<file path="config.mk">
export PLATFORM = ihp-sg13g2
export DESIGN_NAME = fetchcontrol_flat
export DESIGN_NICKNAME = d
export VERILOG_FILES = /design/src/rtl/fetchcontrol_pkg.sv /design/src/rtl/fetchcontrol_if.sv /design/src/rtl/fetchcontrol_instqueue.sv /design/src/rtl/fetchcontrol.sv /design/src/flat_wrapper.sv
export SDC_FILE = /design/constraint.sdc
export NUM_CORES = 1
export LEC_CHECK = 0
export BUFFER_PORTS_ARGS = -buffer_cell sg13g2_buf_2
export CORE_UTILIZATION = 55
export CTS_BUF_LIST = sg13g2_buf_8
export CTS_CLUSTER_SIZE = 7
export DETAILED_ROUTE_END_ITERATION = 10
export GPL_TIMING_DRIVEN = 0
export PLACE_DENSITY = 0.79
export SLEW_MARGIN = 25
export SYNTH_ARGS = -nofsm -noshare
export SYNTH_HDL_FRONTEND = slang
export SYNTH_SLANG_ARGS = --single-unit
</file>
<file path="constraint.sdc">
create_clock -name clk -period 1.8 [get_ports clk]
set_input_delay 0 -clock clk [delete_from_list [all_inputs] [get_ports clk]]
set_output_delay 0 -clock clk [all_outputs]
set_load 0.03 [all_outputs]
</file>
<file path="src/rtl/fetchcontrol_pkg.sv">
`default_nettype none
// +----------------------------------------------------------------------+
// | fetchcontrol_pkg                                                     |
// | Shared widths, PC increment and fetch sequencer state encodings.     |
// | Revision: 1.0                                                        |
// +----------------------------------------------------------------------+
package fetchcontrol_pkg;

  // Datapath widths inherited from the core bus definitions
  localparam int c_WORDSIZE = 64;
  localparam int c_INSTSIZE = 32;

  // Byte distance between consecutive instruction words
  localparam int c_PCINCR = 4;

  // Fetch sequencer states
  typedef enum logic [1:0] {
    FETCH_IDLE  = 2'd0,
    FETCH_RUN   = 2'd1,
    FETCH_DRAIN = 2'd2
  } fetch_state_t;

endpackage
`default_nettype wire

</file>
<file path="src/rtl/fetchcontrol_if.sv">
`default_nettype none
// +----------------------------------------------------------------------+
// | fetchcontrol_if                                                      |
// | Instruction-memory handshake, hazard/branch inputs and IF/ID feed.   |
// | Revision: 1.0                                                        |
// +----------------------------------------------------------------------+
interface fetchcontrol_if
  import fetchcontrol_pkg::*;
#(
  parameter int ADDRSIZE = c_WORDSIZE,
  parameter int INSTSIZE = c_INSTSIZE
);

  logic                imem_req;
  logic [ADDRSIZE-1:0] imem_addr;
  logic                imem_ack;
  logic [INSTSIZE-1:0] imem_data;
  logic                stall;
  logic                branch;
  logic [ADDRSIZE-1:0] target;
  logic [INSTSIZE-1:0] inst;
  logic [ADDRSIZE-1:0] inst_pc;
  logic                inst_valid;
  logic                flush;

  // Fetch unit side
  modport master (
    output imem_req, imem_addr, inst, inst_pc, inst_valid, flush,
    input  imem_ack, imem_data, stall, branch, target
  );

  // Memory / pipeline environment side
  modport slave (
    input  imem_req, imem_addr, inst, inst_pc, inst_valid, flush,
    output imem_ack, imem_data, stall, branch, target
  );

endinterface
`default_nettype wire

</file>
<file path="src/rtl/fetchcontrol_instqueue.sv">
`default_nettype none
// +----------------------------------------------------------------------+
// | instqueue                                                            |
// | Two-entry FIFO of {inst, pc}; head is a register, clear beats push.  |
// | Revision: 1.0                                                        |
// +----------------------------------------------------------------------+
module instqueue
  import fetchcontrol_pkg::*;
#(
  parameter int ADDRSIZE = c_WORDSIZE,
  parameter int INSTSIZE = c_INSTSIZE
) (
  input  logic                clk,
  input  logic                rst_n,
  input  logic                push,
  input  logic                pop,
  input  logic                clear,
  input  logic [INSTSIZE-1:0] push_inst,
  input  logic [ADDRSIZE-1:0] push_pc,
  output logic [1:0]          count,
  output logic [INSTSIZE-1:0] head_inst,
  output logic [ADDRSIZE-1:0] head_pc,
  output logic                head_valid
);

  logic [INSTSIZE-1:0] r_inst0, r_inst1;
  logic [ADDRSIZE-1:0] r_pc0, r_pc1;
  logic [1:0]          r_count;
  logic                w_pop, w_push;

  // Ignore pop of an empty queue and push into a full one without a pop
  assign w_pop  = pop && (r_count != 2'd0);
  assign w_push = push && ((r_count != 2'd2) || w_pop);

  // Entry 0 is always the head, so a pop shifts entry 1 down
  always_ff @(posedge clk or negedge rst_n) begin
    if (!rst_n) begin
      r_inst0 <= '0;
      r_inst1 <= '0;
      r_pc0   <= '0;
      r_pc1   <= '0;
      r_count <= 2'd0;
    end else if (clear) begin
      r_count <= 2'd0;
    end else begin
      case ({w_push, w_pop})
        2'b10: begin
          if (r_count == 2'd0) begin
            r_inst0 <= push_inst;
            r_pc0   <= push_pc;
          end else begin
            r_inst1 <= push_inst;
            r_pc1   <= push_pc;
          end
          r_count <= r_count + 2'd1;
        end
        2'b01: begin
          r_inst0 <= r_inst1;
          r_pc0   <= r_pc1;
          r_count <= r_count - 2'd1;
        end
        2'b11: begin
          if (r_count == 2'd1) begin
            r_inst0 <= push_inst;
            r_pc0   <= push_pc;
          end else begin
            r_inst0 <= r_inst1;
            r_pc0   <= r_pc1;
            r_inst1 <= push_inst;
            r_pc1   <= push_pc;
          end
        end
        default: ;
      endcase
    end
  end

  assign count      = r_count;
  assign head_inst  = r_inst0;
  assign head_pc    = r_pc0;
  assign head_valid = (r_count != 2'd0);

endmodule
`default_nettype wire

</file>
<file path="src/rtl/fetchcontrol.sv">
`default_nettype none
// +----------------------------------------------------------------------+
// | fetchcontrol                                                         |
// | LEGv8 fetch sequencer: owns the PC, issues one outstanding imem      |
// | request at a time, buffers words and redirects on taken branches.    |
// | Revision: 1.0                                                        |
// +----------------------------------------------------------------------+
module fetchcontrol
  import fetchcontrol_pkg::*;
#(
  parameter int                  ADDRSIZE = c_WORDSIZE,
  parameter int                  INSTSIZE = c_INSTSIZE,
  parameter logic [ADDRSIZE-1:0] RESETPC  = '0
) (
  input  logic           clk,
  input  logic           rst_n,
  fetchcontrol_if.master bus
);

  localparam logic [ADDRSIZE-1:0] c_ALIGN_MASK = ~ADDRSIZE'(3);
  localparam logic [ADDRSIZE-1:0] c_RESETPC    = RESETPC & c_ALIGN_MASK;
  localparam logic [ADDRSIZE-1:0] c_PCSTEP     = ADDRSIZE'(c_PCINCR);

  fetch_state_t        r_state, w_state_nx;
  logic [ADDRSIZE-1:0] r_pc, w_pc_nx;
  logic [ADDRSIZE-1:0] r_addr, w_addr_nx;
  logic                r_req, w_req_nx;
  logic                r_flush;
  logic                w_acked, w_push, w_pop;
  logic [1:0]          w_qcount, w_count_nx;
  logic [INSTSIZE-1:0] w_head_inst;
  logic [ADDRSIZE-1:0] w_head_pc;
  logic                w_head_valid;

  // An ack only means something while a request is on the bus
  assign w_acked = r_req && bus.imem_ack;
  // Only data from a request still on the current path is kept
  assign w_push  = w_acked && (r_state == FETCH_RUN) && !bus.branch;
  assign w_pop   = w_head_valid && !bus.stall && !bus.branch;

  instqueue #(
    .ADDRSIZE (ADDRSIZE),
    .INSTSIZE (INSTSIZE)
  ) u_queue (
    .clk        (clk),
    .rst_n      (rst_n),
    .push       (w_push),
    .pop        (w_pop),
    .clear      (bus.branch),
    .push_inst  (bus.imem_data),
    .push_pc    (r_addr),
    .count      (w_qcount),
    .head_inst  (w_head_inst),
    .head_pc    (w_head_pc),
    .head_valid (w_head_valid)
  );

  // Sequencer state, PC, request and flush registers
  always_ff @(posedge clk or negedge rst_n) begin
    if (!rst_n) begin
      r_state <= FETCH_IDLE;
      r_pc    <= c_RESETPC;
      r_addr  <= c_RESETPC;
      r_req   <= 1'b0;
      r_flush <= 1'b0;
    end else begin
      r_state <= w_state_nx;
      r_pc    <= w_pc_nx;
      r_addr  <= w_addr_nx;
      r_req   <= w_req_nx;
      r_flush <= bus.branch;
    end
  end

  // Next state, PC and request; issue looks at post-edge queue occupancy
  always_comb begin
    w_state_nx = r_state;
    w_pc_nx    = r_pc;
    w_addr_nx  = r_addr;
    w_req_nx   = r_req;
    w_count_nx = w_qcount;

    if (bus.branch)
      w_count_nx = 2'd0;
    else if (w_push && !w_pop)
      w_count_nx = w_qcount + 2'd1;
    else if (w_pop && !w_push)
      w_count_nx = w_qcount - 2'd1;

    case (r_state)
      FETCH_IDLE: w_state_nx = FETCH_RUN;
      FETCH_RUN: begin
        if (w_acked) begin
          w_req_nx = 1'b0;
          if (w_push)
            w_pc_nx = r_pc + c_PCSTEP;
        end
      end
      FETCH_DRAIN: begin
        if (w_acked) begin
          w_req_nx   = 1'b0;
          w_state_nx = FETCH_RUN;
        end
      end
      default: w_state_nx = FETCH_IDLE;
    endcase

    // A redirect wins over everything; a stranded request forces DRAIN
    if (bus.branch) begin
      w_pc_nx    = bus.target & c_ALIGN_MASK;
      w_state_nx = (r_req && !bus.imem_ack) ? FETCH_DRAIN : FETCH_RUN;
    end

    if ((r_state == FETCH_RUN) && !w_req_nx && (w_count_nx < 2'd2)) begin
      w_req_nx  = 1'b1;
      w_addr_nx = w_pc_nx;
    end
  end

  assign bus.imem_req   = r_req;
  assign bus.imem_addr  = r_addr;
  assign bus.flush      = r_flush;
  assign bus.inst       = w_head_inst;
  assign bus.inst_pc    = w_head_pc;
  assign bus.inst_valid = w_head_valid;

endmodule
`default_nettype wire

</file>
<file path="src/flat_wrapper.sv">
// flat-port wrapper written by rule: the top's interface ports become plain ports
module fetchcontrol_flat import fetchcontrol_pkg::*;
#(
  parameter int                  ADDRSIZE = c_WORDSIZE,
  parameter int                  INSTSIZE = c_INSTSIZE,
  parameter logic [ADDRSIZE-1:0] RESETPC  = '0
)
  (clk, rst_n, bus_imem_req, bus_imem_addr, bus_inst, bus_inst_pc, bus_inst_valid, bus_flush, bus_imem_ack, bus_imem_data, bus_stall, bus_branch, bus_target);
  fetchcontrol_if #(.ADDRSIZE(ADDRSIZE), .INSTSIZE(INSTSIZE)) bus_i ();
  input  logic clk;
  input  logic rst_n;
  output wire logic [$bits(bus_i.imem_req)-1:0] bus_imem_req;
  output wire logic [$bits(bus_i.imem_addr)-1:0] bus_imem_addr;
  output wire logic [$bits(bus_i.inst)-1:0] bus_inst;
  output wire logic [$bits(bus_i.inst_pc)-1:0] bus_inst_pc;
  output wire logic [$bits(bus_i.inst_valid)-1:0] bus_inst_valid;
  output wire logic [$bits(bus_i.flush)-1:0] bus_flush;
  input wire logic [$bits(bus_i.imem_ack)-1:0] bus_imem_ack;
  input wire logic [$bits(bus_i.imem_data)-1:0] bus_imem_data;
  input wire logic [$bits(bus_i.stall)-1:0] bus_stall;
  input wire logic [$bits(bus_i.branch)-1:0] bus_branch;
  input wire logic [$bits(bus_i.target)-1:0] bus_target;
  assign bus_imem_req = bus_i.imem_req;
  assign bus_imem_addr = bus_i.imem_addr;
  assign bus_inst = bus_i.inst;
  assign bus_inst_pc = bus_i.inst_pc;
  assign bus_inst_valid = bus_i.inst_valid;
  assign bus_flush = bus_i.flush;
  assign bus_i.imem_ack = bus_imem_ack;
  assign bus_i.imem_data = bus_imem_data;
  assign bus_i.stall = bus_stall;
  assign bus_i.branch = bus_branch;
  assign bus_i.target = bus_target;
  fetchcontrol #(.ADDRSIZE(ADDRSIZE), .INSTSIZE(INSTSIZE), .RESETPC(RESETPC)) u_core (.clk(clk), .rst_n(rst_n), .bus(bus_i));
endmodule
</file>
<file path="ihp-sg13g2_excerpts/config.mk">
# Excerpt of ihp-sg13g2/config.mk
# The design's config.mk overrides what is set with ?=.
export DONT_USE_CELLS += \
sg13g2_lgcp_1 \
sg13g2_sighold \
sg13g2_slgcp_1 \
sg13g2_dfrbp_2
export IO_PLACER_V ?= Metal2
export IO_PLACER_H ?= Metal3
export CORE_MARGIN ?= 17.5
export PLACE_DENSITY ?= 0.65
export MIN_ROUTING_LAYER    ?= Metal2
export MAX_ROUTING_LAYER    ?= Metal5
</file>
<file path="ihp-sg13g2_excerpts/tech.lef">
# Excerpt of ihp-sg13g2/lef/sg13g2_tech.lef
LAYER Metal2
  TYPE ROUTING ;
  DIRECTION VERTICAL ;
  PITCH 0.48 ;
  WIDTH 0.20 ;
END Metal2
LAYER Metal3
  TYPE ROUTING ;
  DIRECTION HORIZONTAL ;
  PITCH 0.42 ;
  WIDTH 0.20 ;
END Metal3
LAYER Metal4
  TYPE ROUTING ;
  DIRECTION VERTICAL ;
  PITCH 0.48 ;
  WIDTH 0.20 ;
END Metal4
LAYER Metal5
  TYPE ROUTING ;
  DIRECTION HORIZONTAL ;
  PITCH 0.42 ;
  WIDTH 0.20 ;
END Metal5
# Excerpt of ihp-sg13g2/lef/sg13g2_stdcell.lef
SITE CoreSite
  CLASS CORE ;
  SIZE 0.48 BY 3.78 ;
END CoreSite
</file>
<file path="ihp-sg13g2_excerpts/setRC.tcl">
# Excerpt of ihp-sg13g2/setRC.tcl
# kohm/um and pF/um, for estimates until the routed wires are extracted.
set_layer_rc -layer Metal2 -resistance 2.53519E-03 -capacitance 1.69121E-04
set_layer_rc -layer Metal3 -resistance 1.54329E-03 -capacitance 1.82832E-04
set_layer_rc -layer Metal4 -resistance 6.31424E-04 -capacitance 1.66454E-04
set_layer_rc -layer Metal5 -resistance 6.84051E-04 -capacitance 8.57431E-05
set_wire_rc -signal -resistance 2.07259E-03 -capacitance 1.73072E-04
set_wire_rc -clock -resistance 2.48603E-03 -capacitance 1.44812E-04
</file>
<file path="ihp-sg13g2_excerpts/cells.lib">
/* Parts of the Liberty data used for synthesis and timing (excerpt, values as in the source). It
   holds, for a selection of cell families, the type with the most instances after synthesis of the
   first run. It also covers part of the worst setup path after layout of the first run. Some of
   that path's arcs have their delay table, with only the index points near the path's slews and
   loads. Of an arc's conditions, only those that set its delay on the path are kept. Everything
   else is left out. */
/* ihp-sg13g2/lib/sg13g2_stdcell_typ_1p20V_25C.lib */
library (sg13g2_stdcell_typ_1p20V_25C) {
  delay_model : table_lookup;
  capacitive_load_unit (1,pf);
  leakage_power_unit : "1pW";
  time_unit : "1ns";
  voltage_unit : "1V";
  input_threshold_pct_fall : 50;
  input_threshold_pct_rise : 50;
  nom_temperature : 25;
  nom_voltage : 1.2;
  output_threshold_pct_fall : 50;
  output_threshold_pct_rise : 50;
  slew_lower_threshold_pct_fall : 20;
  slew_lower_threshold_pct_rise : 20;
  slew_upper_threshold_pct_fall : 80;
  slew_upper_threshold_pct_rise : 80;
  operating_conditions (sg13g2_stdcell_typ_1p20V_25C) {
    process : 1;
    temperature : 25;
    voltage : 1.2;
  }
  lu_table_template (TIMING_DELAY_7x7ds1) {
    variable_1 : input_net_transition;
    variable_2 : total_output_net_capacitance;
  }
  cell (sg13g2_a221oi_1) {
    area : 14.5152;
    pin (Y) {
      direction : "output";
      function : "!((A1*A2)+(B1*B2)+C1)";
      max_capacitance : 0.3;
      timing () {
        related_pin : "B1";
        timing_sense : negative_unate;
        timing_type : combinational;
        when : "(A1 * !A2 * B2 * !C1)";
        cell_rise (TIMING_DELAY_7x7ds1) {
          index_1 ("0.0186, 0.0966");
          index_2 ("0.001, 0.0234");
          values ( \
            "0.0954356, 0.296232", \
            "0.122105, 0.32595" \
          );
        }
      }
    }
    pin (A1) {
      direction : "input";
      capacitance : 0.00296655;
    }
    pin (A2) {
      direction : "input";
      capacitance : 0.00300247;
    }
    pin (B1) {
      direction : "input";
      capacitance : 0.00292453;
    }
    pin (B2) {
      direction : "input";
      capacitance : 0.00302059;
    }
    pin (C1) {
      direction : "input";
      capacitance : 0.0028559;
    }
  }
  cell (sg13g2_buf_16) {
    area : 45.36;
    pin (X) {
      direction : "output";
      function : "A";
      max_capacitance : 4.8;
      timing () {
        related_pin : "A";
        timing_sense : positive_unate;
        timing_type : combinational;
        cell_fall (TIMING_DELAY_7x7ds1) {
          index_1 ("0.0186, 0.0966, 0.174");
          index_2 ("0.001, 0.3744");
          values ( \
            "0.0631229, 0.12956", \
            "0.100157, 0.167888", \
            "0.124746, 0.194519" \
          );
        }
      }
    }
    pin (A) {
      direction : "input";
      capacitance : 0.0170499;
    }
  }
  cell (sg13g2_buf_8) {
    area : 23.5872;
    pin (X) {
      direction : "output";
      function : "A";
      max_capacitance : 2.4;
      timing () {
        related_pin : "A";
        timing_sense : positive_unate;
        timing_type : combinational;
        cell_fall (TIMING_DELAY_7x7ds1) {
          index_1 ("0.0186, 0.0966");
          index_2 ("0.001, 0.1872, 0.312");
          values ( \
            "0.0630408, 0.128584, 0.164302", \
            "0.100198, 0.166951, 0.202729" \
          );
        }
      }
    }
    pin (A) {
      direction : "input";
      capacitance : 0.00856578;
    }
  }
  cell (sg13g2_dfrbpq_1) {
    area : 48.9888;
    cell_leakage_power : 510.516;
    pin (Q) {
      direction : "output";
      function : "IQ";
      max_capacitance : 0.3;
      timing () {
        related_pin : "CLK";
        timing_sense : non_unate;
        timing_type : rising_edge;
        cell_fall (TIMING_DELAY_7x7ds1) {
          index_1 ("0.0186, 0.0966");
          index_2 ("0.001, 0.0234, 0.039");
          values ( \
            "0.154285, 0.209118, 0.243731", \
            "0.191894, 0.246853, 0.281603" \
          );
        }
      }
    }
    pin (CLK) {
      direction : "input";
      capacitance : 0.00276968;
    }
    pin (D) {
      direction : "input";
      capacitance : 0.00141962;
    }
    pin (RESET_B) {
      direction : "input";
      capacitance : 0.00508666;
    }
    ff (IQ,IQN) {
      clear : "RESET_B'";
      clocked_on : "CLK";
      next_state : "D";
    }
  }
  cell (sg13g2_inv_1) {
    area : 5.4432;
    cell_leakage_power : 63.0032;
    pin (Y) {
      direction : "output";
      function : "!(A)";
      max_capacitance : 0.3;
      timing () {
        related_pin : "A";
        timing_sense : negative_unate;
        timing_type : combinational;
        cell_fall (TIMING_DELAY_7x7ds1) {
          index_1 ("0.0186, 0.0966");
          index_2 ("0.001, 0.0234");
          values ( \
            "0.0198838, 0.0721482", \
            "0.0396842, 0.11785" \
          );
        }
      }
    }
    pin (A) {
      direction : "input";
      capacitance : 0.00286745;
    }
  }
  cell (sg13g2_nand2_1) {
    area : 7.2576;
    cell_leakage_power : 81.2456;
    pin (Y) {
      direction : "output";
      function : "!(A*B)";
      max_capacitance : 0.3;
    }
    pin (A) {
      direction : "input";
      capacitance : 0.00288593;
    }
    pin (B) {
      direction : "input";
      capacitance : 0.00297812;
    }
  }
  cell (sg13g2_nand2b_2) {
    area : 14.5152;
    pin (Y) {
      direction : "output";
      function : "!(!A_N*B)";
      max_capacitance : 0.6;
      timing () {
        related_pin : "A_N";
        timing_sense : positive_unate;
        timing_type : combinational;
        cell_fall (TIMING_DELAY_7x7ds1) {
          index_1 ("0.0186, 0.0966");
          index_2 ("0.001, 0.0468, 0.078");
          values ( \
            "0.0842136, 0.188233, 0.254974", \
            "0.122387, 0.226631, 0.293458" \
          );
        }
      }
    }
    pin (A_N) {
      direction : "input";
      capacitance : 0.00219968;
    }
    pin (B) {
      direction : "input";
      capacitance : 0.00561566;
    }
  }
  cell (sg13g2_o21ai_1) {
    area : 9.072;
    cell_leakage_power : 126.64;
    pin (Y) {
      direction : "output";
      function : "!((A1+A2)*B1)";
      max_capacitance : 0.3;
    }
    pin (A1) {
      direction : "input";
      capacitance : 0.00337155;
    }
    pin (A2) {
      direction : "input";
      capacitance : 0.0033406;
    }
    pin (B1) {
      direction : "input";
      capacitance : 0.00320963;
    }
  }
  cell (sg13g2_or4_1) {
    area : 14.5152;
    pin (X) {
      direction : "output";
      function : "(A+B+C+D)";
      max_capacitance : 0.3;
      timing () {
        related_pin : "B";
        timing_sense : positive_unate;
        timing_type : combinational;
        cell_fall (TIMING_DELAY_7x7ds1) {
          index_1 ("0.0186, 0.0966");
          index_2 ("0.001, 0.0234");
          values ( \
            "0.181325, 0.268258", \
            "0.207851, 0.294941" \
          );
        }
      }
    }
    pin (A) {
      direction : "input";
      capacitance : 0.00258785;
    }
    pin (B) {
      direction : "input";
      capacitance : 0.00249715;
    }
    pin (C) {
      direction : "input";
      capacitance : 0.00246439;
    }
    pin (D) {
      direction : "input";
      capacitance : 0.00238229;
    }
  }
}
</file>
### Word level (Yosys, flattened, before mapping)

Cells that the tools add are included.

* bits in registers: 326
* bits in latches: 0
* RAM bits: 0
* bits in read-only memories: 0
* bits of input ports: 101
* output and inout bits: 163
* word-level logic and storage cells: 84
* memories: 0

* add/sub/neg operators: 3
* multiply operators: 0
* divide/modulo/power cells: 0
* $lt $le $gt $ge: 1
* equality and inequality tests: 12
* shift-type cells: 0
* mux-type cells: 28
* bitwise operators: 1
* reductions and logical operators: 29

Operators by type and width (count)
* 64-bit two-way mux: 8
* 64-bit one-hot mux with 3 select lines: 1
* 32-bit two-way mux: 4
* 64-bit one-hot mux with 2 select lines: 1
* 32-bit one-hot mux with 3 select lines: 1
* 64-bit by 3-bit adder with 64-bit output (second input constant): 1
* 32-bit one-hot mux with 2 select lines: 1
* 2-bit two-way mux: 7
* 1-bit logical AND: 12
* 2-bit inequality test (second input constant): 5
* 2-bit by 1-bit == test with 1-bit output (second input constant): 3
* 2-bit == test (second input constant): 3
* 1-bit logical NOT: 6
* 2-bit one-hot mux with 3 select lines: 1
* 3-bit nonzero test: 2
* 2-bit logical NOT: 2
* 2-bit one-hot mux with 2 select lines: 1
* 4-bit AND reduction: 1
* 2-bit nonzero test: 2
* 1-bit two-way mux: 3
* 3-bit by 2-bit inequality test with 1-bit output (second input constant): 1
* 3-bit AND reduction: 1
* 2-bit by 1-bit adder with 2-bit output (second input constant): 1
* 2-bit < comparator (second input constant): 1
* 5 further kinds: 5

### Logic depth before layout (Yosys ltp)

Gate-level depths: netlist of the first run.

* word-level depth: 11
* gate-level depth with buffers: 11
* gate-level depth less buffers: 7

### By module

Synthesis of the first run repeated with hierarchy kept, for this count alone.

* cells, all modules: 1145
* area, all modules: 27825.6 um2

Modules (own cells, without submodules)
* instqueue: times used 1, cells each 538, area each 15979.4 um2
* fetchcontrol: times used 1, cells each 607, area each 11846.1 um2

### Worst setup path after synthesis of the first run

Ideal clock, no wire load.

* path kind: reg2reg
* start: register u_core.r_req, in the netlist u_core.bus.imem_req
* end: register u_core.r_pc[29]
* setup time: 122 ps
* arrival time: 1461 ps
* required time: 1678 ps
* setup slack: 217 ps
* stages on the path, launching flop included: 10
* cell sequence: dfrbpq_1 -> buf_4 -> nand2_2 -> or4_1 -> buf_4 -> nor4_2 -> buf_8 -> nand4_1 -> xnor2_1 -> mux2_1

* word-level cells in the longest chain between the ends: 7

Ends and longest elaborated chain
* start: declaration: line fetchcontrol.sv:27 `logic r_req, w_req_nx;`
* start signal: assignment: line fetchcontrol.sv:70 `r_req <= w_req_nx;`
* 1-bit logical AND *: line fetchcontrol.sv:36 `assign w_acked = r_req && bus.imem_ack;`
* 1-bit logical AND (2 in a row): line fetchcontrol.sv:38 `assign w_push = w_acked && (r_state == FETCH_RUN) && !bus.branch;`
* 64-bit two-way mux: line fetchcontrol.sv:95 `if (w_push)`
* 64-bit two-way mux *: line fetchcontrol.sv:93 `if (w_acked) begin`
* 64-bit two-way mux *: line fetchcontrol.sv:90 `case (r_state)`
* 64-bit two-way mux *: line fetchcontrol.sv:109 `if (bus.branch) begin`
* via u_core.w_pc_nx[29]: line fetchcontrol.sv:25 `logic [ADDRSIZE-1:0] r_pc, w_pc_nx;`
* end signal: assignment: line fetchcontrol.sv:62 `r_pc <= c_RESETPC;`
* end signal: assignment: line fetchcontrol.sv:68 `r_pc <= w_pc_nx;`
* end: declaration: line fetchcontrol.sv:25

Mark *: on every way through the listed nets, which the timed path passes. The rest lies on a longest branch.
A chain may end at the register's enable or synchronous reset.

### Worst setup path in the final report of the first run

* start: register u_core.r_state[1]
* end: register u_core.r_pc[50]

* word-level cells in the longest chain between the ends: 7

Ends and longest elaborated chain
* start: declaration: line fetchcontrol.sv:24 `fetch_state_t r_state, w_state_nx;`
* start signal: assignment: line fetchcontrol.sv:67 `r_state <= w_state_nx;`
* 2-bit by 1-bit == test with 1-bit output *: line fetchcontrol.sv:38, fetchcontrol.sv:90
* 1-bit logical AND (2 in a row): line fetchcontrol.sv:38
* 64-bit two-way mux: line fetchcontrol.sv:95
* 64-bit two-way mux: line fetchcontrol.sv:93
* 64-bit two-way mux *: line fetchcontrol.sv:90
* 64-bit two-way mux *: line fetchcontrol.sv:109
* via u_core.w_pc_nx[50]: line fetchcontrol.sv:25

Marks and branches as above.

### Cells and area after synthesis of the first run, for the excerpt's cell types

Instances and area
* dfrbpq_1: count 326, area 15970.3 um2
* o21ai_1: count 244, area 2213.6 um2
* nand2_1: count 156, area 1132.2 um2
* inv_1: count 128, area 696.7 um2
* or4_1: count 11, area 159.7 um2
* a221oi_1: count 9, area 130.6 um2
* buf_8: count 2, area 47.2 um2
* nand2b_2: count 1, area 14.5 um2
* other types (25): count 540, area 6132.4 um2
* all cells: count 1417, area 26497.2 um2

### Cell delays on the worst setup path of the routed design of the first run

Extracted parasitics: loads include the wires, and delays are computed at the effective capacitance, not at the whole load.

* path kind: reg2reg
* clock arrival at the launching flip-flop: 0.2961 ns

Arc by arc
* dfrbpq_1: timing arc CLK to Q, transitions rise to fall, input wire delay 0.0000 ns, slew at the input 0.0347 ns, fanout 1, load 0.0087 pF, arc delay 0.1808 ns, output arrival 0.4770 ns
* buf_8: timing arc A to X, transitions fall to fall, input wire delay 0.0000 ns, slew at the input 0.0355 ns, fanout 3, load 0.0114 pF, arc delay 0.0748 ns, output arrival 0.5518 ns
* nand2b_2: timing arc A_N to Y, transitions fall to fall, input wire delay 0.0000 ns, slew at the input 0.0205 ns, fanout 4, load 0.0138 pF, arc delay 0.1142 ns, output arrival 0.6659 ns
* or4_1: timing arc B to X, transitions fall to fall, input wire delay 0.0001 ns, slew at the input 0.0631 ns, fanout 2, load 0.0188 pF, arc delay 0.2651 ns, output arrival 0.9312 ns
* buf_1: timing arc A to X, transitions fall to fall, input wire delay 0.0004 ns, slew at the input 0.0956 ns, fanout 2, load 0.0074 pF, arc delay 0.1011 ns, output arrival 1.0327 ns
* buf_1: timing arc A to X, transitions fall to fall, input wire delay 0.0001 ns, slew at the input 0.0338 ns, fanout 1, load 0.0041 pF, arc delay 0.0668 ns, output arrival 1.0995 ns
* or4_1: timing arc D to X, transitions fall to fall, input wire delay 0.0000 ns, slew at the input 0.0232 ns, fanout 1, load 0.0103 pF, arc delay 0.1782 ns, output arrival 1.2777 ns
* buf_8: timing arc A to X, transitions fall to fall, input wire delay 0.0001 ns, slew at the input 0.0670 ns, fanout 2, load 0.0390 pF, arc delay 0.0995 ns, output arrival 1.3773 ns
* buf_16: timing arc A to X, transitions fall to fall, input wire delay 0.0003 ns, slew at the input 0.0306 ns, fanout 6, load 0.0513 pF, arc delay 0.0772 ns, output arrival 1.4548 ns
* or3_1: timing arc C to X, transitions fall to fall, input wire delay 0.0028 ns, slew at the input 0.0256 ns, fanout 1, load 0.0039 pF, arc delay 0.1250 ns, output arrival 1.5826 ns
* a221oi_1: timing arc B1 to Y, transitions fall to rise, input wire delay 0.0000 ns, slew at the input 0.0381 ns, fanout 2, load 0.0145 pF, arc delay 0.2235 ns, output arrival 1.8061 ns
* buf_1: timing arc A to X, transitions rise to rise, input wire delay 0.0001 ns, slew at the input 0.2394 ns, fanout 1, load 0.0093 pF, arc delay 0.1411 ns, output arrival 1.9474 ns
* inv_1: timing arc A to Y, transitions rise to fall, input wire delay 0.0002 ns, slew at the input 0.0524 ns, fanout 1, load 0.0046 pF, arc delay 0.0387 ns, output arrival 1.9862 ns

* arrival time: 1.9863 ns
* required time: 1.9781 ns
* setup slack: -0.0082 ns

==> run metrics, run 1 <==
flip-flop and latch count after synthesis 326; Worst Path Required 1.98 ns; commonest non-fill, non-tap cells in the layout sg13g2_dfrbpq_1 (326), sg13g2_buf_2 (296), sg13g2_o21ai_1 (244), sg13g2_buf_1 (207), sg13g2_nand2_1 (156); worst-path fanout max 6; Cell Chain, Critical Path buf_8 > nand2b_2 > or4_1 > buf_1 > buf_1 > or4_1 > buf_8 > buf_16 > or3_1 > a221oi_1 > buf_1 > inv_1; Max Clock Freq 0.5530 GHz; Netlist Area Pre-Place 0.02650 mm^2; Congestion Overflow GR 0; signed area change from the synthesized netlist to the final layout 27.21%; Slew Viols, Final 0; vias in the first global route 13,120; CTS tree done; category of the most critical setup path reg2reg; largest net degree at the start of global routing 9; Max Clock Skew 0.009686 ns; Final period util 100.5%; DIE WIDTH 254.5 um; area occupied by registers 0.01597 mm^2; final-layout fill cell count 2,027; worst supply voltage drop on vdd 0.01601 V; number of tap instances 0; TritonCTS Sinks 326; data arrival time of the worst path 1.99 ns; initial antenna violation count 0; Static Leak 1.106 uW; site row count 57; vias per inst 6.649; final-report setup violation count 1; unrepaired setup endpoints after global routing true; final wirelength 67,870 um; Root Buffer sg13g2_buf_8; capturing element type of the critical path register; post-route minimum period 1.808 ns; per-cell routed wire length 33.94 um; vias after detailed routing 13,300; Final Hold Violating Endpoints 0; first-pass GRT wire length 99,800 um; Crit path max-delay family simple AND/OR/NAND/NOR gates; First DRT Iteration DRCs 884; standard cell with the maximum stage delay on the critical path sg13g2_or4_1; die area 0.06478 mm^2; final worst-path setup slack -0.008219 ns; worst hold slack 0.06045 ns; end-of-flow core utilization 71.48%; Primary FF master, synth sg13g2_dfrbpq_1; multi-input gate area in the final layout 0.008990 mm^2; number of synthesis warnings 1; gate count after technology mapping 1,417; Max-Slew Margin vs Limit 86.92%; register-to-register setup slack -0.008 ns; post-layout net count 2,101; routability congestion estimate 0.5248; DRC 0; most used cell along the critical path sg13g2_buf_1; number of buffer and inverter instances along the worst setup path 7; number of buffers added on ports 260; clock slew at reported path FFs 0.03 ns; number of maximum-capacitance constraint violations 0; measured slew at the worst slew-check pin 0.3279 ns; most common cell after layout, fill and taps aside sg13g2_dfrbpq_1; cell types with the largest area share after synthesis sg13g2_dfrbpq_1 (60%), sg13g2_o21ai_1 (8.4%), sg13g2_mux2_1 (4.3%); die boundary height 254.5 um; startpoint type of the worst setup path register; worst hold-check path type in2reg; fraction of post-synthesis cell area in the top cell type by area 60.27%; clock latency of the later-clocked register in the worst-skew pair 0.30 ns; post-detailed-route count of antenna-violating nets 0; result of the run finished with violations; max-fanout violation count 0; Mapped Nets 1,518; Total GRT Usage 13.29%; power per cell area 728.3 mW/mm^2; area inside the core boundary 0.04716 mm^2; first drt pass iteration count 5; clock buffer count from CTS 56; Distinct cells, synth 33; violations in the final reports setup timing; top-level port count 264; DPL Wire Length 50,750 um; Avg Inst Size Synth 18.70 um^2; portion of the post-synthesis area used by sequential elements 60.27%; n_diodes 0; buffers from clock root to sink, at most 3; post-route non-filler standard cell count 2,000; number of instances in the placed design 1,821; max incr delay on CP 0.27 ns; starting density of the core 56.19%; proportion of layout cells with a drive suffix above 1 21.30%; cell type contributing the most total cell area after synthesis sg13g2_dfrbpq_1; count of H-tree levels built during CTS 3
[sequential cells by signal, indices dropped and copies added, names as in the netlist]
name / flops
u_core.u_queue.count: 2
u_core.u_queue.head_pc: 64
u_core.u_queue.r_pc1: 64
u_core.bus.imem_req: 1
u_core.u_queue.head_inst: 32
u_core.r_pc: 64
u_core.bus.imem_addr: 64
u_core.u_queue.r_inst1: 32
u_core.r_state: 2
u_core.bus.flush: 1
[where the power goes]
| group | switching [uW] | internal, uW | total (uW) |
|---|---|---|---|
| Sequential | 1020 | 13100 | 14100 |
| Combinational | 3890 | 2360 | 6260 |
| Clock | 1860 | 2370 | 4230 |
[worst min-delay path, cell delays in order]
cell and delay (ns):
sg13g2_buf_2 0.09, sg13g2_nand2_1 0.08, sg13g2_o21ai_1 0.06, sg13g2_nor2_1 0.06
sg13g2_nor3_1 0.04
[through the flow]
step / setup TNS [ns] / worst slack (ns) / instance area (um^2) / total power (uW)
after floorplan: 0 / 0.2171 / 26500 / 17400
after global placement: -730.18 / -2.370 / 28860 / 19740
after detailed placement: -33.72 / -0.3928 / 29900 / 20010
after CTS: 0 / 0.002164 / 33080 / 24330
after global routing: -1.175 / -0.08832 / 33710 / 25430
final: -0.008219 / -0.008219 / 33710 / 24550
[cells in the mapped netlist, types with 5 or more instances]
cell             instances
sg13g2_nand2_2           5
sg13g2_buf_1            81
sg13g2_and3_1            5
sg13g2_or3_1             5
sg13g2_buf_4             9
sg13g2_nor4_2            9
sg13g2_nand2_1         156
sg13g2_o21ai_1         244
sg13g2_a221oi_1          9
sg13g2_nor2b_1           9
sg13g2_xnor2_1          25
sg13g2_xor2_1           21
sg13g2_dfrbpq_1        326
sg13g2_nand4_1          17
sg13g2_mux2_1           63
sg13g2_nor4_1           22
sg13g2_or4_1            11
sg13g2_a21o_1           20
sg13g2_nor3_1           18
sg13g2_buf_2            22
sg13g2_a21oi_1          11
sg13g2_a22oi_1         104
sg13g2_inv_1           128
sg13g2_or2_1             9
sg13g2_and4_1           10
sg13g2_nand3_1          45
sg13g2_nor2_1           21
[routing by layer]
metal | GRT usage (%) | routed length, um
Metal5 | 0 | 21
Metal4 | 0.3540 | 3894
Metal3 | 20.57 | 29620
Metal2 | 33.58 | 34340
[repair_timing]
| action | CTS | global route |
|---|---|---|
| pin swaps | 12 | 26 |
| setup endpoints to repair | 199 | 173 |
| setup buffers | 10 | 18 |
| gates resized for setup | 40 | 66 |
| hold buffers | 95 | 0 |
| hold endpoints to repair | 158 | 0 |
[area by class of cell]
type                       count  share of cell area (%)
timing repair buffer         527                   16.52
buffer                       112                   3.310
clock buffer                  58                   4.058
sequential                   326                   47.37
multi-input combinational    849                   26.67
inverter                     128                   2.067
[kinds of logic after synthesis]
group / share of synthesized area [%]
AO/OA/AOI/OAI: 14.44
XOR/XNOR: 2.520
buffers and inverters: 6.272
flip-flops: 60.27
multiplexers: 4.314
AND/OR/NAND/NOR: 12.18
[path summary, 6_finish.rpt]
check / startpoint / depth (start not counted) / end
setup / recovery: u_core.r_state[1] / 12 / u_core.r_pc[50]
hold / removal: bus_stall / 5 / u_core.u_queue.count[0]
setup reg to reg: u_core.r_state[1] / 12 / u_core.r_pc[50]
hold reg to reg: u_core.r_pc[0] / 1 / u_core.r_pc[0]
max in group asynchronous: rst_n / 6 / u_core.bus.imem_addr[17]
min in group asynchronous: rst_n / 3 / u_core.u_queue.r_pc1[45]
Note: power is estimated with default switching activity, not from simulation.
==> run 2: changes to the inputs <==
--- a/config.mk
+++ b/config.mk
@@ -6,6 +6,7 @@
 export NUM_CORES = 1
 export LEC_CHECK = 0
 export BUFFER_PORTS_ARGS = -buffer_cell sg13g2_buf_2
+export CORE_MARGIN = 24
 export CORE_UTILIZATION = 55
 export CTS_BUF_LIST = sg13g2_buf_8
 export CTS_CLUSTER_SIZE = 7
==> run metrics, run 2 (synthesis gave the netlist of run 1 again) <==
result of the run finished, final reports clean; TritonCTS Sinks 326 (unchanged); category of the most critical setup path reg2reg; CTS tree done; Congestion Overflow GR 0 (unchanged); Max Clock Freq 0.5702 GHz (+3.1%); Worst Path Required 1.96 ns (-0.02 ns); buffers from clock root to sink, at most 3 (unchanged); clock latency of the later-clocked register in the worst-skew pair 0.29 ns (about the same); commonest non-fill, non-tap cells in the layout sg13g2_dfrbpq_1 (320), sg13g2_buf_2 (306), sg13g2_o21ai_1 (244), sg13g2_buf_1 (209), sg13g2_nand2_1 (156); post-route minimum period 1.754 ns (-0.05449 ns); routability congestion estimate 0.5642 (+7.5%); die area 0.07156 mm^2 (+10%); worst-path fanout max 8 (+2); Static Leak 1.123 uW (+1.5%); Total GRT Usage 12.40% (-0.89 points); final-layout fill cell count 2,020 (-0.35%); final-report setup violation count 0 (-1); number of tap instances 0 (unchanged); post-detailed-route count of antenna-violating nets 0 (unchanged); clock buffer count from CTS 56 (unchanged); final wirelength 70,080 um (+3.3%); reg2reg end u_core.bus.imem_addr[50]; startpoint of the tightest hold check path bus_stall; final worst-path setup slack 0.04627 ns (+0.05449 ns); largest net degree at the start of global routing 9 (unchanged); starting density of the core 56.07% (-0.12 points); measured slew at the worst slew-check pin 0.3530 ns (+0.02515 ns); signed area change from the synthesized netlist to the final layout 26.52%; DRC 0 (unchanged); clock slew at reported path FFs 0.03 ns (about the same); first drt pass iteration count 5 (unchanged); standard cell with the maximum stage delay on the critical path sg13g2_or4_1; critical path capture point u_core.bus.imem_addr[50]; most common cell after layout, fill and taps aside sg13g2_dfrbpq_1; post-layout net count 2,103 (+0.095%); First DRT Iteration DRCs 1,107 (+25%); first-pass GRT wire length 103,200 um (+3.4%); worst hold-check path type in2reg; die boundary height 267.5 um (+5.1%); data arrival time of the worst path 1.91 ns (-0.08 ns); vias per inst 6.673 (+0.37%); power per cell area 732.6 mW/mm^2 (+0.60%); count of H-tree levels built during CTS 3 (unchanged); register-to-register setup slack 0.05 ns (+0.05 ns); DPL Wire Length 52,360 um (+3.2%); total negative slack 0 ns (+0.008219 ns); end-of-flow core utilization 70.94% (-0.54 points); Cell Chain, Critical Path nand2b_2 > or4_1 > buf_8 > or4_1 > buf_8 > buf_16 > buf_16 > nor4_1 > a221oi_1 > buf_2 > o21ai_1; max incr delay on CP 0.28 ns (about the same); per-cell routed wire length 35.01 um (+3.2%); number of maximum-capacitance constraint violations 0 (unchanged); Max-Slew Margin vs Limit 85.92% (-1.0 points); number of buffers added on ports 260 (unchanged); FF-to-FF Start u_core.r_state[0]; area occupied by registers 0.01598 mm^2 (about the same); Slew Viols, Final 0 (unchanged); capturing element type of the critical path register; Max Clock Skew 0.01133 ns (+0.001645 ns); startpoint type of the worst setup path register; worst hold slack 0.06635 ns (+0.005902 ns); post-route total power 24,570 uW (about the same); Final Hold Violating Endpoints 0 (unchanged); site row count 57 (unchanged); DIE WIDTH 267.5 um (+5.1%); max-fanout violation count 0 (unchanged); Root Buffer sg13g2_buf_8; source of the critical timing path u_core.r_state[0]; setup slack after placement -0.3836 ns (+0.009220 ns); vias after detailed routing 13,360 (+0.47%); n_diodes 0 (unchanged); initial antenna violation count 0 (unchanged); Final period util 97.43% (-3.0 points); area inside the core boundary 0.04726 mm^2 (+0.22%); Worst Reg2Reg Path Length in Cells 11 (-1); proportion of layout cells with a drive suffix above 1 21.58% (+0.28 points); top-level port count 264 (unchanged); multi-input gate area in the final layout 0.008976 mm^2 (-0.16%); worst supply voltage drop on vdd 0.01259 V (-21%); vias in the first global route 13,310 (+1.5%)
[run 2: cell count changes in the layout (fill, tap and decap cells not counted), moves of 3 or more]
cell / change
sg13g2_buf_8: -5
sg13g2_dfrbpq_1: -6
sg13g2_dfrbpq_2: +6
sg13g2_buf_16: -3
sg13g2_buf_2: +10
[run 2: per-stage QoR]
stage               instance area [um^2]  cells
global placement                   28860   1677
finish                             33530   2002
CTS                                33080   1982
global route                       33530   2002
floorplan                          26500   1417
detailed placement                 29900   1821
[run 2: how the worst min path moves through the flow]
stage	to	slack, ns	cells past startpoint
floorplan	u_core.bus.flush	0.03	0
global placement	u_core.bus.flush	0.15	1
detailed placement	u_core.bus.flush	0.15	1
CTS	u_core.u_queue.count[0]	0.03	4
global route	u_core.u_queue.count[0]	0.04	4
finish	u_core.u_queue.count[0]	0.07	4
[run 2: layer usage]
layer	global-route usage (%)	wire [um]
Metal5	0	89
Metal4	0.7570	4109
Metal3	19.08	30140
Metal2	31.08	35750
[run 2: where the power goes]
part           switching, uW  total, uW  internal [uW]
logic                   3990       6310           2320
registers                981      14000          13100
clock network           1850       4220           2370
total                   6820      24600          17700
[run 2: layout make-up]
class	instances	area share, %
multi-input combinational	849	26.77
sequential	326	47.66
inverter	128	2.078
timing repair buffer	530	16.40
clock buffer	58	4.080
buffer	111	3.014
[run 2: critical path, delay by kind of cell, from the launching register on]
| family | cells | cell delay [ns] |
|---|---|---|
| buffers and inverters | 5 | 0.48 |
| DFF | 1 | 0.23 |
| and+or+nand+nor | 4 | 0.75 |
| AOI/OAI and AO/OA | 2 | 0.17 |
[run 2: what timing repair did]
action | 4_1_cts | 5_1_grt
setup buffers | 9 | 22
hold endpoints to repair | 159 | 0
hold buffers | 95 | 0
gates resized for setup | 43 | 53
gates cloned | 0 | 0
pin swaps | 10 | 25
endpoints found under the setup margin | 197 | 167
==> run 3: changes to the inputs <==
--- a/config.mk
+++ b/config.mk
@@ -5,7 +5,7 @@
 export SDC_FILE = /design/constraint.sdc
 export NUM_CORES = 1
 export LEC_CHECK = 0
-export BUFFER_PORTS_ARGS = -buffer_cell sg13g2_buf_2
+export BUFFER_PORTS_ARGS = -buffer_cell sg13g2_buf_4
 export CORE_MARGIN = 24
 export CORE_UTILIZATION = 55
 export CTS_BUF_LIST = sg13g2_buf_8
==> run metrics, run 3 (synthesis gave the netlist of run 1 again) <==
measured slew at the worst slew-check pin 0.3267 ns (-0.02635 ns); number of instances in the placed design 1,823 (+0.11%); unrepaired setup endpoints after global routing true; source of the critical timing path u_core.r_state[1]; CTS tree done; worst supply voltage drop on vdd 0.02307 V (+83%); setup slack after placement -0.4209 ns (-0.03738 ns); vias in the first global route 13,480 (+1.3%); standard cell with the maximum stage delay on the critical path sg13g2_or4_1; post-route total power 25,460 uW (+3.7%); site row count 57 (unchanged); clock latency of the later-clocked register in the worst-skew pair 0.30 ns (about the same); Max Clock Freq 0.5629 GHz (-1.3%); Final period util 98.70% (+1.3 points); Root Buffer sg13g2_buf_8; Static Leak 1.066 uW (-5.1%); Worst Path Required 1.97 ns (about the same); number of tap instances 0 (unchanged); final worst-path setup slack 0.02349 ns (-0.02278 ns); worst hold slack 0.05746 ns (-0.008897 ns); result of the run finished, final reports clean; number of maximum-capacitance constraint violations 0 (unchanged); DPL Wire Length 53,450 um (+2.1%); final-report setup violation count 0 (unchanged); top-level port count 264 (unchanged); capturing element type of the critical path register; starting density of the core 56.07% (unchanged); Max-Slew Margin vs Limit 86.97% (+1.1 points); Final Hold Violating Endpoints 0 (unchanged); area inside the core boundary 0.04726 mm^2 (unchanged); first-pass GRT wire length 104,600 um (+1.4%); Max Clock Skew 0.01234 ns (+0.001009 ns); post-layout net count 2,107 (+0.19%); routability congestion estimate 0.5644 (about the same); Cell Chain, Critical Path nand2b_2 > or4_1 > buf_2 > buf_8 > buf_16 > nor4_2 > buf_8 > buf_16 > nand2_2 > a221oi_1 > buf_2 > mux2_1; initial antenna violation count 0 (unchanged); clock buffer count from CTS 56 (unchanged); worst hold-check path type in2reg; die area 0.07156 mm^2 (unchanged); power per cell area 724.9 mW/mm^2 (-1.1%); Slew Viols, Final 0 (unchanged); worst-path fanout max 8 (unchanged); clock slew at reported path FFs 0.03 ns (about the same); proportion of layout cells with a drive suffix above 1 21.98% (+0.41 points); n_diodes 0 (unchanged); Total GRT Usage 12.60% (+0.19 points); Congestion Overflow GR 0 (unchanged); data arrival time of the worst path 1.95 ns (+0.04 ns); commonest non-fill, non-tap cells in the layout sg13g2_dfrbpq_1 (315), sg13g2_buf_4 (284), sg13g2_o21ai_1 (244), sg13g2_buf_1 (210), sg13g2_nand2_1 (156); vias after detailed routing 13,360 (-0.030%); DRC 0 (unchanged); most common cell after layout, fill and taps aside sg13g2_dfrbpq_1; vias per inst 6.658 (-0.23%); startpoint type of the worst setup path register; final wirelength 70,830 um (+1.1%); largest net degree at the start of global routing 9 (unchanged); post-route minimum period 1.777 ns (+0.02278 ns); First DRT Iteration DRCs 857 (-23%); signed area change from the synthesized netlist to the final layout 32.54%; startpoint of the tightest hold check path bus_stall; number of buffers added on ports 260 (unchanged); end-of-flow core utilization 74.32% (+3.4 points); max incr delay on CP 0.26 ns (-0.02 ns); max-fanout violation count 0 (unchanged); category of the most critical setup path reg2reg; per-cell routed wire length 35.31 um (+0.87%); first drt pass iteration count 5 (unchanged); FF-to-FF Start u_core.r_state[1]; post-route non-filler standard cell count 2,006 (+0.20%); buffers from clock root to sink, at most 3 (unchanged); count of H-tree levels built during CTS 3 (unchanged); DIE WIDTH 267.5 um (unchanged); post-detailed-route count of antenna-violating nets 0 (unchanged); TritonCTS Sinks 326 (unchanged); die boundary height 267.5 um (unchanged)
-- run 3: changes by cell type in the layout (fill, tap and decap cells not counted) --
cell,delta
sg13g2_buf_2,-270
sg13g2_buf_4,+267
sg13g2_buf_8,+6
sg13g2_dfrbpq_1,-5
sg13g2_dfrbpq_2,+5
sg13g2_and2_1,+1
sg13g2_and2_2,-1
sg13g2_buf_1,+1
sg13g2_nand2b_1,-1
sg13g2_nand2b_2,+1
sg13g2_nor3_1,-1
sg13g2_nor3_2,+1
-- run 3: path summary, 6_finish.rpt --
| check | to | slack, ns | cells after the start |
|---|---|---|---|
| max | u_core.bus.imem_addr[30] | 0.02 | 12 |
| min | u_core.u_queue.count[0] | 0.06 | 4 |
| max reg2reg | u_core.bus.imem_addr[30] | 0.02 | 12 |
| min reg2reg | u_core.r_pc[0] | 0.28 | 1 |
| max in group asynchronous | u_core.bus.imem_addr[27] | 0.91 | 5 |
| min in group asynchronous | u_core.r_pc[29] | 0.31 | 3 |
-- run 3: final cells by class --
class                   instances  area [um^2]
inverters                     128        696.7
flip-flops and latches        326        15990
repair buffers                537         7096
clock buffers                  58         1368
fillers                      1901        12140
plain buffers                 108        987.0
multi-input cells             849         8987
-- run 3: worst max-delay path, delay by kind of cell, from the launching register on --
kind | cells | cell delay [ns]
multiplexers | 1 | 0.10
buffers and inverters | 6 | 0.61
AND/OR/NAND/NOR | 4 | 0.61
AO/OA/AOI/OAI | 1 | 0.14
flip-flops | 1 | 0.19
-- run 3: per-layer routing --
layer	vias up	track usage (%)	wire, um
Metal4	2	0.5841	3748
Metal5	-	0	3
Metal1	6390	-	-
Metal3	531	19.57	30710
Metal2	6433	31.51	36380
-- run 3: where the power goes --
group | total, uW | switching [uW] | internal, uW
sequential | 14100 | 1060 | 13100
combinational | 7110 | 4020 | 3090
clock | 4230 | 1850 | 2370
-- run 3: metrics by stage --
| stage | cell area [um^2] | TNS [ns] |
|---|---|---|
| after floorplan | 26500 | 0 |
| after global placement | 30280 | -126.98 |
| after detailed placement | 31330 | -38.00 |
| after CTS | 34620 | -0.007132 |
| after global routing | 35130 | -0.2822 |
| final | 35130 | 0 |
-- run 3: what timing repair did --
action / in CTS / in global routing
setup buffers: 13 / 23
pin swaps: 9 / 30
resized for setup: 52 / 68
endpoints found under the setup margin: 207 / 215
hold buffers: 95 / 0
endpoints found under the hold margin: 160 / 0
